### config.mk
export PLATFORM = asap7
export DESIGN_NAME = calc1_port_arbiter
export DESIGN_NICKNAME = d
export VERILOG_FILES = /design/src/rtl/calc1_port_arbiter.sv
export SDC_FILE = /design/constraint.sdc
export NUM_CORES = 1
export LEC_CHECK = 0
export BUFFER_PORTS_ARGS = -buffer_cell BUFx4_ASAP7_75t_R
export CORE_MARGIN = 1
export CORE_UTILIZATION = 51
export CORNER = BC
export CTS_CLUSTER_DIAMETER = 50
export CTS_CLUSTER_SIZE = 8
export DETAILED_ROUTE_END_ITERATION = 10
export GPL_ROUTABILITY_DRIVEN = 0
export PLACE_DENSITY = 0.75
export SETUP_SLACK_MARGIN = 15.0
export SLEW_MARGIN = 25
export SYNTH_ARGS = -nofsm -noshare
export SYNTH_HDL_FRONTEND = slang
export SYNTH_SLANG_ARGS = --single-unit
### constraint.sdc
# times in ps, capacitances in fF
create_clock -name c_clk -period 220 [get_ports c_clk]
set_clock_uncertainty 10 [all_clocks]
set_input_delay 0 -clock c_clk [delete_from_list [all_inputs] [get_ports c_clk]]
set_output_delay 0 -clock c_clk [all_outputs]
set_load 2 [all_outputs]
### src/rtl/calc1_port_arbiter.sv
// calc1_port_arbiter
// Round-robin scheduler in front of one calc1 ALU port. Each requester slot
// captures a two-cycle cmd/op1, op2 request and holds it until the arbiter
// has driven it to the ALU and returned the ALU's answer to that slot.
// Optional ALU-response watchdog: define CALC1_ARB_TIMEOUT_EN.

// One requester slot: capture cmd/op1, then op2, then hold until served.
module calc1_arb_slot (
    input  logic        c_clk,
    input  logic        reset,
    input  logic [3:0]  cmd_in,
    input  logic [31:0] data_in,
    input  logic        done,
    output logic        busy,
    output logic        pend,
    output logic [3:0]  cmd,
    output logic [31:0] op1,
    output logic [31:0] op2
);
    typedef enum logic [1:0] {S_IDLE, S_OP2, S_PEND} slot_st_t;

    slot_st_t    st_q, st_d;
    logic [3:0]  cmd_q, cmd_d;
    logic [31:0] op1_q, op1_d;
    logic [31:0] op2_q, op2_d;

    // Next-state: commands arriving while not idle are simply not looked at.
    always_comb begin
        st_d  = st_q;
        cmd_d = cmd_q;
        op1_d = op1_q;
        op2_d = op2_q;
        case (st_q)
            S_IDLE: begin
                if (cmd_in != 4'b0000) begin
                    cmd_d = cmd_in;
                    op1_d = data_in;
                    st_d  = S_OP2;
                end
            end
            S_OP2: begin
                op2_d = data_in;
                st_d  = S_PEND;
            end
            S_PEND: begin
                if (done) st_d = S_IDLE;
            end
            default: st_d = S_IDLE;
        endcase
    end

    // Slot state and operand registers.
    always_ff @(posedge c_clk) begin
        if (reset) begin
            st_q  <= S_IDLE;
            cmd_q <= 4'b0000;
            op1_q <= 32'd0;
            op2_q <= 32'd0;
        end else begin
            st_q  <= st_d;
            cmd_q <= cmd_d;
            op1_q <= op1_d;
            op2_q <= op2_d;
        end
    end

    assign busy = (st_q != S_IDLE);
    assign pend = (st_q == S_PEND);
    assign cmd  = cmd_q;
    assign op1  = op1_q;
    assign op2  = op2_q;
endmodule

module calc1_port_arbiter #(
    parameter int NUM_REQ = 4,
    parameter int TIMEOUT = 16
) (
    input  logic                  c_clk,
    input  logic                  reset,
    input  logic [4*NUM_REQ-1:0]  req_cmd_in,
    input  logic [32*NUM_REQ-1:0] req_data_in,
    output logic [2*NUM_REQ-1:0]  out_resp,
    output logic [32*NUM_REQ-1:0] out_data,
    output logic [NUM_REQ-1:0]    req_busy,
    output logic [3:0]            alu_cmd_out,
    output logic [31:0]           alu_data_out,
    input  logic [1:0]            alu_resp_in,
    input  logic [31:0]           alu_data_in,
    output logic                  timeout_err
);
    localparam int GW = (NUM_REQ > 1) ? $clog2(NUM_REQ) : 1;

    if (NUM_REQ < 1 || NUM_REQ > 8 || TIMEOUT < 2) begin : g_bad_cfg
        $error("calc1_port_arbiter: NUM_REQ must be 1..8 and TIMEOUT >= 2");
    end

    typedef enum logic [2:0] {A_IDLE, A_OP1, A_OP2, A_WAIT, A_RESP} arb_st_t;

    logic [NUM_REQ-1:0]        slot_pend;
    logic [NUM_REQ-1:0]        slot_done;
    logic [NUM_REQ-1:0][3:0]   slot_cmd;
    logic [NUM_REQ-1:0][31:0]  slot_op1;
    logic [NUM_REQ-1:0][31:0]  slot_op2;

    arb_st_t                   arb_q, arb_d;
    logic [GW-1:0]             grant_q, grant_d;
    logic [GW-1:0]             last_q, last_d;
    logic [3:0]                alu_cmd_q, alu_cmd_d;
    logic [31:0]               alu_data_q, alu_data_d;
    logic [NUM_REQ-1:0][1:0]   out_resp_q, out_resp_d;
    logic [NUM_REQ-1:0][31:0]  out_data_q, out_data_d;

    logic                      found;
    logic [GW-1:0]             grant_nxt;
    logic [GW-1:0]             idx_w;
    int                        idx;

    for (genvar i = 0; i < NUM_REQ; i++) begin : g_slot
        calc1_arb_slot u_slot (
            .c_clk   (c_clk),
            .reset   (reset),
            .cmd_in  (req_cmd_in[4*i +: 4]),
            .data_in (req_data_in[32*i +: 32]),
            .done    (slot_done[i]),
            .busy    (req_busy[i]),
            .pend    (slot_pend[i]),
            .cmd     (slot_cmd[i]),
            .op1     (slot_op1[i]),
            .op2     (slot_op2[i])
        );
        assign slot_done[i] = (arb_q == A_RESP) && (grant_q == GW'(i));
    end

    // Round-robin pick: first pending slot after the last one served.
    always_comb begin
        found     = 1'b0;
        grant_nxt = '0;
        idx       = 0;
        idx_w     = '0;
        for (int k = 1; k <= NUM_REQ; k++) begin
            idx = int'(last_q) + k;
            if (idx >= NUM_REQ) idx = idx - NUM_REQ;
            idx_w = GW'(idx);
            if (!found && slot_pend[idx_w]) begin
                found     = 1'b1;
                grant_nxt = idx_w;
            end
        end
    end

`ifdef CALC1_ARB_TIMEOUT_EN
    localparam int TW = $clog2(TIMEOUT) + 1;
    logic [TW-1:0] timer_q, timer_d;
    logic          tmo_q, tmo_d;
`endif

    // Arbiter next-state; ALU drive and per-slot responses are registered.
    always_comb begin
        arb_d      = arb_q;
        grant_d    = grant_q;
        last_d     = last_q;
        alu_cmd_d  = 4'b0000;
        alu_data_d = 32'd0;
        out_resp_d = '0;
        out_data_d = '0;
`ifdef CALC1_ARB_TIMEOUT_EN
        timer_d    = timer_q;
        tmo_d      = 1'b0;
`endif
        case (arb_q)
            A_IDLE: begin
                if (found) begin
                    grant_d    = grant_nxt;
                    alu_cmd_d  = slot_cmd[grant_nxt];
                    alu_data_d = slot_op1[grant_nxt];
                    arb_d      = A_OP1;
                end
            end
            A_OP1: begin
                alu_data_d = slot_op2[grant_q];
                arb_d      = A_OP2;
            end
            A_OP2: begin
`ifdef CALC1_ARB_TIMEOUT_EN
                timer_d = '0;
`endif
                arb_d = A_WAIT;
            end
            A_WAIT: begin
                if (alu_resp_in != 2'b00) begin
                    out_resp_d[grant_q] = alu_resp_in;
                    out_data_d[grant_q] = alu_data_in;
                    arb_d               = A_RESP;
                end
`ifdef CALC1_ARB_TIMEOUT_EN
                else if (timer_q == TW'(TIMEOUT - 1)) begin
                    // ALU never answered: report invalid/timeout to the owner
                    out_resp_d[grant_q] = 2'b11;
                    out_data_d[grant_q] = 32'd0;
                    tmo_d               = 1'b1;
                    arb_d               = A_RESP;
                end else begin
                    timer_d = timer_q + TW'(1);
                end
`endif
            end
            A_RESP: begin
                last_d = grant_q;
                arb_d  = A_IDLE;
            end
            default: arb_d = A_IDLE;
        endcase
    end

    // Arbiter state and registered outputs.
    always_ff @(posedge c_clk) begin
        if (reset) begin
            arb_q      <= A_IDLE;
            grant_q    <= '0;
            last_q     <= GW'(NUM_REQ - 1);
            alu_cmd_q  <= 4'b0000;
            alu_data_q <= 32'd0;
            out_resp_q <= '0;
            out_data_q <= '0;
        end else begin
            arb_q      <= arb_d;
            grant_q    <= grant_d;
            last_q     <= last_d;
            alu_cmd_q  <= alu_cmd_d;
            alu_data_q <= alu_data_d;
            out_resp_q <= out_resp_d;
            out_data_q <= out_data_d;
        end
    end

`ifdef CALC1_ARB_TIMEOUT_EN
    // Watchdog counter and expiry pulse.
    always_ff @(posedge c_clk) begin
        if (reset) begin
            timer_q <= '0;
            tmo_q   <= 1'b0;
        end else begin
            timer_q <= timer_d;
            tmo_q   <= tmo_d;
        end
    end
    assign timeout_err = tmo_q;
`else
    assign timeout_err = 1'b0;
`endif

    assign alu_cmd_out  = alu_cmd_q;
    assign alu_data_out = alu_data_q;
    assign out_resp     = out_resp_q;
    assign out_data     = out_data_q;
endmodule

# Word level (Yosys, flattened, before mapping)
# Cells that the tools add are included.
# word_totals
ff_bits	459
input_bits	180
elab_cells	164
# classes
n_addsub	8
magnitude_cmp	11
n_eq_ne	25
muxes	47
bitwise_logic	6
reduce_logical	38
# op_table
op	n
$and 128x128->128	1
$bmux 32 s2	2
$mux 32	4
$demux 32 s2	1
$pmux 32 s2	1
$mux 2	17
$pmux 2 s3	4
$reduce_and 2->1	10
$lt 2x3->1 const B	6
$ne 2x1->1 const B	8
$reduce_bool 4->1	4
$eq 2x2->1 const B	6
$pmux 3 s4	1
$eq 2x1->1 const B	5
$logic_not 2->1	5
$reduce_bool 2->1	5
$ge 3x3->1 const B	3
$and 8x8->8	1
$bmux 1 s2	4
$bmux 4 s2	1
$logic_and 1x1->1	8
$mux 1	8
$sub 2x1->2 const B	4
$add 2x2->3 const B	2
15 further kinds	24

# Longest topological paths before layout
# Gate-level depths: netlist of the first run.
# logic_depth
depth_word	19
mapped_depth	10

# Hierarchy
# Synthesis of the first run repeated with hierarchy kept, for this count alone.
# unflattened
cells_unflattened	2285
area_unflattened_um2	287.459
# modules_own_cells
module	instances	cells_per_inst	area_each_um2	seq_area_each_um2
calc1_arb_slot	4	315	41.553	20.412
calc1_port_arbiter	1	1025	121.247	52.196

# Worst setup path before layout of the first run
# Ideal clock, no wire load.
# synth_path
kind	reg-to-reg
start	register g_slot[2].u_slot.st_q[1]
end	register alu_data_q[14] (netlist: alu_data_out[14])
arrival_ps	201.1
required_time_ps	194.9
slack_ps	-6.1
path_stages_with_launch	10
period_less_slack_ps	226.1
cell_sequence	DFFHQNx1 -> INVx1 -> NAND2x1 -> OA211x2 -> AO21x1 -> BUFx6f -> BUFx3 -> NAND2x1 -> OA211x2 -> OA21x2
# synth_via
elab_chain_cells	17
# synth_lines
element	line	text
from (decl)	22	slot_st_t st_q, st_d;
from (signal assigned)	60	st_q <= st_d;
$eq 2x2->1 *	68	assign pend = (st_q == S_PEND);
$bmux 1 s2	144	if (!found && slot_pend[idx_w]) begin
$mux 1 (implied by the code)	144	
$mux 1	144	
$logic_not 1->1	144	
$logic_and 1x1->1	144	
$mux 1	144	
$logic_not 1->1	144	
$logic_and 1x1->1	144	
$mux 1	144	
$logic_not 1->1	144	
$logic_and 1x1->1	144	
$mux 2	144	
$bmux 32 s2	175	alu_data_d = slot_op1[grant_nxt];
$mux 32 (implied by the code)	175	
$mux 32 *	172	if (found) begin
$pmux 32 s2 *	170	case (arb_q)
to (signal assigned)	230	alu_data_q <= alu_data_d;
to (decl)	109	logic [31:0] alu_data_q, alu_data_d;
# Every way passes the cells marked *; elsewhere a longest branch is shown, timed or not. The select of a mux whose other input is x is not followed.
# A chain may end at the register's enable or synchronous reset.

# Worst setup path after layout of the first run
# layout_path
start	register grant_q[0]
end	register alu_data_q[26] (netlist: alu_data_out[26])
# layout_via
elab_chain_cells	3
# layout_lines
element	line	text
from (decl)	106	logic [GW-1:0] grant_q, grant_d;
from (signal assigned)	227	grant_q <= grant_d;
$bmux 32 s2	180	alu_data_d = slot_op2[grant_q];
$mux 32 (implied by the code)	180	
$pmux 32 s2	170	
# No other way between the ends. The select of a mux whose other input is x is not followed.

==> flow_summary.yaml, run 1 <==
cts:
  path_clk_slew_ps: 8
  cts_buffer_depth: 3
  cts-root-buf: "BUFx8"
  htree_levels: 3
  cts.sink_count: 459
  cts_tree: "done"
  cts_buffers: 67
  insertion_delay_ps: 76
pwr:
  leakage_nw: 275
  ir_drop_mv: 14.8
  power_w: 0.0113
  p_per_area_mw_per_mm2: 27500
timing:
  final_max_slew_viol_count: 0
  fin_crit_ps: 250
  tightest_slew_ps: 189
  fin_crit_sh: 1.14
  rsz0062_at_grt: "yes"
  fmax_mhz: 4000
  setup_ws_ps: -30.1
  setup_viol: 23
  slew_headroom: 0.411
  timing.final.hold_violations: 0
  finalSetupTns_ps: -207
global_route:
  grt_start_max_net_pins: 139
  grt.total_usage: 0.151
  grt_pass1_vias: 21400
  gr-total-overflow: 0
  grt_pass1_wl_um: 12000
min_path:
  hold_start: "req_data_in[39]"
  hp-class: "primary input to flop"
setup_path:
  path_buf_inv: 1
  worstSetupPathType: "flop to flop"
  cp.arrival_ps: 300
  startpoint_type: "flop"
  path_delay_family: "compound AO/OA/AOI/OAI gates"
  crit_chain: "BUFx24 > NAND2x1 > OA211x2 > AO21x1 > AO32x1 > OA21x2"
  reg2reg_slack_ps: -30
  crit_start: "grant_q[0]"
  cp_slowest_cell: "DFFHQNx3"
  crit_fanout: 57
  r2r-start: "grant_q[0]"
  worst_path_largest_cell_delay_ps: 52
  worstSetupEndpointType: "flop"
  worstPathRequired_ps: 270
detailed_routing:
  ant_nets: 0
  drt-total-wl_um: 9450
  num_vias: 26200
  drt_first_pass_iters: 4
  vias_per_cell: 7.30
  wl_per_cell_um: 2.64
  drc: 0
  initialDrtViolationCount: 611
synth:
  ys_warn_count: 1
  yosysMostFrequentCell: "DFFHQNx1"
  synthTopCellsByArea: "DFFHQNx1 (49%), OA211x2 (15%), NAND2x1 (11%)"
  synthAdderAreaFrac: 0
  synthXorXnorAreaFrac: 0
  synth.avg_cell_area_um2: 0.132
  synthCells: 2060
  synth_area_leader_cell: "DFFHQNx1"
  synth_common_cells: "DFFHQNx1 (459), NAND2x1 (351), OA211x2 (343), INVx1 (295), BUFx2 (155)"
  async_reset_ff_frac: 0
  synth_comb_area_leader: "compound AO/OA/AOI/OAI gates"
  synth_cell_types: 31
  syn_nets: 2240
  netlist.area_leader.share: 0.492
  yosys.area_share.simple: 0.183
  synth-seq-cells: 459
  synth_compound_area_frac: 0.226
  synth_area_um2: 272
  yosysSeqAreaShare: 0.492
  dominantRegCellSynth: "DFFHQNx1"
die:
  rows: 85
  start_util: 0.514
  die_h_um: 25.1
  die_area_um2: 630
  ios: 357
  die_w_um: 25.1
  core_area_um2: 529
placement:
  portBuffers: 355
  placedCellCount: 2493
  post-dp-hpwl_um: 5140
cells_and_area:
  final_cell_count_no_fill: 3585
  layout-drive-gt1-share: 0.584
  final_util: 0.775
  num-nets-final: 3583
  area_growth_pct: 50.6
  antenna_cells: 0
status:
  violations: "negative setup slack"
  status: "finished with violations"
run:
  maxCapViolations: 0
cells in the final DEF (no fill, tap or decap), types with 39 or more instances in the layout:
cell	instances
BUFx16f	58
INVx1	293
NAND2x1	339
AND2x2	47
DFFHQNx1	458
AND3x1	109
AO32x1	39
BUFx2	1001
AO21x1	133
OA211x2	343
BUFx3	47
BUFx4	356
worst paths after layout:
check	end	depth (start not counted)
hold / removal	g_slot[1].u_slot.op1[7]	7
hold reg to reg	g_slot[0].u_slot.cmd[3]	3
setup reg to reg	alu_data_out[26]	6
setup / recovery	alu_data_out[26]	6
routing by layer:
metal  vias up  routed length, um  track usage  part of all wire
M3        2427               5120        0.344              0.54
M4         338               1160       0.0498              0.12
M1        9518                  -            -                 -
M7           -                  2            0           0.00021
M5           2                410       0.0380             0.043
M2       13900               2760        0.298              0.29
M6           2                  2            0           0.00021
where the power goes:
| part | internal, W | leakage [nW] | switching, W |
|---|---|---|---|
| clock network | 0.00274 | 22.5 | 0.00157 |
| logic | 0.00158 | 178 | 0.00145 |
| registers | 0.00369 | 74.5 | 0.000253 |
| total | 0.00801 | 275 | 0.00327 |
through the flow:
stage          cell area (um^2)  hold slack [ps]  setup slack (ps)
2_1_floorplan               273            -10.5            -0.619
3_3_place_gp                310             8.80             -2.54
5_1_grt                     410            0.293             -20.4
4_1_cts                     372            -59.4             -1.46
6_report                    410             2.00             -30.1
3_5_place_dp                310             8.94             -5.41
kinds of logic after synthesis:
kind of cell	after synthesis
buffers and inverters	474
AND/OR/NAND/NOR	563
AO/OA/AOI/OAI	563
other	1
flip-flops	459
registers in the layout, indices dropped and copies added (netlist names):
signal / cells
g_slot.u_slot.cmd: 16
arb_q: 3
g_slot.u_slot.op2: 128
g_slot.u_slot.st_q: 8
alu_data_out: 32
last_q: 2
g_slot.u_slot.op1: 128
grant_q: 2
out_resp: 8
out_data: 128
alu_cmd_out: 4
cell type report:
class | count | area [um^2]
multi-input cells | 1128 | 113
tie cells | 1 | 0.0437
well taps | 170 | 4.96
repair buffers | 1449 | 122
clock buffers | 74 | 21.1
clock inverters | 7 | 2.36
flip-flops and latches | 459 | 134
inverters | 297 | 13.1
fillers | 2020 | 119
tightest hold or removal path: cells and delay by family:
| family | cells | cell delay [ps] |
|---|---|---|
| AO/OA/AOI/OAI | 1 | 21 |
| buffers and inverters | 6 | 76 |
timing repair:
action / CTS / global route
endpoints found under the setup margin: 38 / 41
gates cloned: 3 / 10
hold buffers: 517 / 477
hold endpoints to repair: 454 / 216
gates resized for setup: 9 / 48
setup buffers: 0 / 4
pin swaps: 4 / 18
(Power assumes the default switching activity.)
==> run 2, diff against run 1 <==
- CORE_UTILIZATION: 51 -> 53
- CTS_BUF_LIST: unset -> BUFx8_ASAP7_75t_R
- PLACE_DENSITY: 0.75 -> 0.78
==> run 2 against run 1 <==
Final area shrank 2.7%. Flip-flop and latch count is the same. Sequential power is essentially flat. Clock-buffer cell count shrank 7. Total power shrank 16%. Utilization grew 1.2 points. Critical path type unchanged. Clock power shrank 39%. Register-to-register slack gained 24 ps. The flow still finishes with violations (negative setup slack). Highest routed layer unchanged. Via count is essentially flat. Global-route usage grew 0.55 points. Sequential share of layout area grew 0.89 points.
==> flow_summary.yaml, run 2 (synthesis gave the netlist of run 1 again) <==
timing:
  timing.final.hold_violations: 0
  rsz0062_at_grt: "yes"
  slew_headroom: 0.502
  fmax_mhz: 4420
  setup_viol: 14
  tightest_slew_ps: 160
  final_max_slew_viol_count: 0
  fin_crit_ps: 226
  fin_crit_sh: 1.03
  setup_ws_ps: -6.30
cts:
  cts_buffer_depth: 3
  path_clk_slew_ps: 11
  cts-root-buf: "BUFx8"
  htree_levels: 3
  insertion_delay_ps: 69
  cts_tree: "done"
  cts_buffers: 67
  cts.sink_count: 459
die:
  die_area_um2: 608
  start_util: 0.537
  rows: 83
  die_h_um: 24.7
  ios: 357
  core_area_um2: 507
  die_w_um: 24.7
cells_and_area:
  final_cell_mix: "BUFx2 (1013), DFFHQNx1 (457), BUFx4 (356)"
  fin_area_um2: 399
  num-nets-final: 3599
  layout_commonest_cell: "BUFx2"
  layout-drive-gt1-share: 0.583
  area_growth_pct: 46.6
  antenna_cells: 0
placement:
  place_area_um2: 309
  portBuffers: 355
  post-dp-hpwl_um: 5010
setup_path:
  crit_start: "arb_q[1]"
  worstSetupPathType: "flop to flop"
  critPathCapture: "out_data[71]"
  worstPathRequired_ps: 267
  startpoint_type: "flop"
  reg2regPathDepth: 4
  cp.arrival_ps: 274
  r2r-end: "out_data[71]"
  reg2reg_slack_ps: -6
  crit_fanout: 103
  worstSetupEndpointType: "flop"
  r2r-start: "arb_q[1]"
status:
  violations: "negative setup slack"
  status: "finished with violations"
detailed_routing:
  vias_per_cell: 7.28
  initialDrtViolationCount: 716
  drt-total-wl_um: 9420
  drt_first_pass_iters: 4
  drc: 0
  ant_nets: 0
  wl_per_cell_um: 2.62
  num_vias: 26200
pwr:
  ir_drop_mv: 8.68
  power_w: 0.00953
  leakage_nw: 261
  p_per_area_mw_per_mm2: 23900
min_path:
  hp-class: "primary input to flop"
global_route:
  use_m2: 0.308
  top_usage_layer: "M3"
  grt_pass1_wl_um: 12000
  grt_start_max_net_pins: 157
  grt_pass1_vias: 21400
  use_m4: 0.0522
  gr-total-overflow: 0
  grt.total_usage: 0.157
  m3_usage: 0.353
run:
  maxCapViolations: 0
## run 2: what timing repair did
action                     4_1_cts  5_1_grt
hold buffers                   518      495
gates resized for setup         19       13
setup buffers                    6        6
cloned                           7        1
hold endpoints to repair       421      200
setup endpoints to repair       37      126
pin swaps                        7       10
## run 2: layout make-up
type                    instances  area [um^2]
repair buffers               1466          122
clock buffers                  67         11.7
well taps                     166         4.84
fillers                      1926          108
multi-input cells            1127          112
clock inverters                12         1.12
flip-flops and latches        459          134
inverters                     297         13.1
tie cells                       1       0.0437
## run 2: worst min-delay path by stage
stage / start / to / depth (start not counted)
4_1_cts: req_data_in[114] / g_slot[3].u_slot.op1[18] / 2
3_3_place_gp: alu_data_in[18] / out_data[114] / 2
5_1_grt: alu_data_in[16] / out_data[16] / 7
6_report: alu_data_in[16] / out_data[16] / 7
2_1_floorplan: alu_data_in[4] / out_data[100] / 1
3_5_place_dp: alu_data_in[18] / out_data[82] / 2
## run 2: layer usage
metal	share of wire	wire length (um)	up-vias
M6	0.00032	3	2
M5	0.056	523	4
M4	0.13	1230	447
M2	0.28	2600	13600
M3	0.54	5050	2556
M7	0.00042	4	-
M1	-	-	9546
## run 2: per-stage QoR
step | setup slack, ps | std cells | TNS (ps) | hold WS [ps] | utilization
after CTS | 5.39 | 3092 | 0 | -53.7 | 0.713
after global placement | 2.01 | 2482 | 0 | 8.65 | 0.610
after floorplan | -0.619 | 2060 | -11.8 | -10.5 | -
final | -6.30 | 3595 | -16.6 | 3.39 | 0.787
after global routing | -8.77 | 3595 | -113 | 0.454 | 0.787
after detailed placement | 0.533 | 2482 | 0 | 8.81 | 0.610
## run 2: critical path, stage by stage, from the launching register on
cell and delay [ps]:
DFFHQNx2 50, INVx1 13, AND4x2 32, BUFx24 23
AND3x1 38
## run 2: where the power goes
part           internal (W)  switching, W
registers           0.00367      0.000254
logic               0.00155       0.00144
clock network       0.00140       0.00121
total               0.00662       0.00291
==> run 3, diff against run 2 <==
- CELL_PAD_IN_SITES_DETAIL_PLACEMENT: unset -> 1
- CELL_PAD_IN_SITES_GLOBAL_PLACEMENT: unset -> 2
- CORE_UTILIZATION: 53 -> 34
- PLACE_DENSITY: 0.78 -> 0.77
==> run 3 against run 2 <==
The run still ends with negative setup slack unresolved. Flip-flop and latch count did not move. Worst setup slack worse by 41 ps. Critical path depth increased by 6. Highest routed layer unchanged. Critical endpoint is now g_slot[1].u_slot.op1[25]. Die area up 51%. First-iteration DRC count shrank 35%. Final cell count grew 2.3%.
==> flow_summary.yaml, run 3 (synthesis gave the netlist of run 1 again) <==
die:
  die_h_um: 30.3
  core_area_um2: 793
  start_util: 0.343
  die_w_um: 30.3
  ios: 357
  rows: 104
  die_area_um2: 918
cells_and_area:
  layout-drive-gt1-share: 0.583
  antenna_cells: 0
  final_cell_mix: "BUFx2 (976), DFFHQNx1 (457), BUFx4 (357)"
  regArea_um2: 134
  multi_input_area_um2: 114
  fillCellCount: 5553
  layout_commonest_cell: "BUFx2"
  num-nets-final: 3586
  area_growth_pct: 48.8
cts:
  cts-root-buf: "BUFx8"
  cts_tree: "done"
  path_clk_slew_ps: 10
  cts_buffer_depth: 3
  htree_levels: 3
  cts.sink_count: 459
  insertion_delay_ps: 69
  cts_buffers: 67
timing:
  final_max_slew_viol_count: 0
  holdWs_ps: 5.53
  fin_crit_ps: 268
  rsz0062_at_grt: "yes"
  fin_crit_sh: 1.22
  fmax_mhz: 3730
  setup_viol: 75
  setup_ws_ps: -47.8
  tightest_slew_ps: 305
  timing.final.hold_violations: 0
  slew_headroom: 0.0455
detailed_routing:
  drc: 0
  wl_per_cell_um: 2.70
  ant_nets: 0
  num_vias: 25000
  dr_wl_m3_um: 5430
  drt_first_pass_iters: 4
  wl_m4_um: 804
  initialDrtViolationCount: 468
  vias_per_cell: 6.80
  wl_m2_um: 3420
  drt-total-wl_um: 9920
setup_path:
  crit_start: "reset"
  cp.arrival_ps: 320
  worstSetupEndpointType: "flop"
  worstSetupPathType: "primary input to flop"
  worstPathRequired_ps: 272
  crit_fanout: 134
  startpoint_type: "primary input"
  r2r-start: "g_slot[3].u_slot.st_q[1]"
  cp_slowest_cell: "OA211x2"
  crit_chain: "BUFx2 > BUFx2 > BUFx2 > BUFx4 > BUFx2 > BUFx3 > INVx3 > BUFx6f > OA211x2 > BUFx2"
  worst_path_most_repeated_cell: "BUFx2"
  worst_path_largest_cell_delay_ps: 88
pwr:
  p_per_area_mw_per_mm2: 23700
  leakage_nw: 267
  ir_drop_mv: 7.62
placement:
  post-dp-hpwl_um: 5890
  portBuffers: 355
  dpl_worst_slack_ps: -5.23
global_route:
  grt_pass1_wl_um: 13200
  grt.total_usage: 0.115
  grt_start_max_net_pins: 135
  grt_pass1_vias: 21900
  gr-total-overflow: 0
status:
  status: "finished with violations"
  violations: "negative setup slack"
min_path:
  hp-class: "primary input to flop"
  hold_start: "reset"
run:
  maxCapViolations: 0
[run 3: routing by layer]
layer,part of all wire,track usage
M2,0.34,0.236
M3,0.55,0.259
M4,0.081,0.0383
M5,0.027,0.0232
M6,0,0
M7,0.00010,0
[run 3: final timing paths]
kind                                            endpoint  slack [ps]  depth (start not counted)
worst max-delay path            g_slot[1].u_slot.op1[25]         -48                         10
worst max register to register           alu_data_out[5]        -0.9                          8
worst min register to register  g_slot[1].u_slot.op1[21]          47                          2
worst min-delay path            g_slot[2].u_slot.st_q[1]           6                          7
[run 3: through the flow]
stage          cell area, um^2   util  setup TNS, ps  total power [W]  cells
3_5_place_dp               313  0.395          -53.0          0.00643   2587
3_3_place_gp               313  0.395          -21.9          0.00641   2587
2_1_floorplan              273      -          -11.8          0.00584   2060
5_1_grt                    405  0.511           -706          0.00985   3678
4_1_cts                    368  0.464              0          0.00930   3221
6_report                   405  0.511          -1849          0.00961   3678
[run 3: timing repair]
item / in CTS / in global routing
resized for setup: 36 / 54
hold buffers: 539 / 439
setup buffers: 4 / 15
cloned: 11 / 3
pin swaps: 12 / 48
endpoints found under the setup margin: 50 / 179
endpoints found under the hold margin: 421 / 178
[run 3: layout make-up]
| type | instances | share of cell area |
|---|---|---|
| flip-flops and latches | 459 | 0.331 |
| repair buffers | 1453 | 0.304 |
| multi-input cells | 1127 | 0.282 |
| inverters | 297 | 0.0323 |
| clock buffers | 68 | 0.0294 |
| well taps | 261 | 0.0188 |
| clock inverters | 12 | 0.00284 |
| tie cells | 1 | 0.000108 |
[run 3: power breakdown]
group	leakage [nW]	switching, W	internal, W	total, W
Sequential	74.6	0.000254	0.00368	0.00393
Clock	11.0	0.00119	0.00142	0.00261
Combinational	181	0.00145	0.00162	0.00307
[run 3: worst max-delay path, delay by kind of cell]
family / cells / cell delay [ps]
compound gates: 1 / 88
buf+inv: 9 / 134
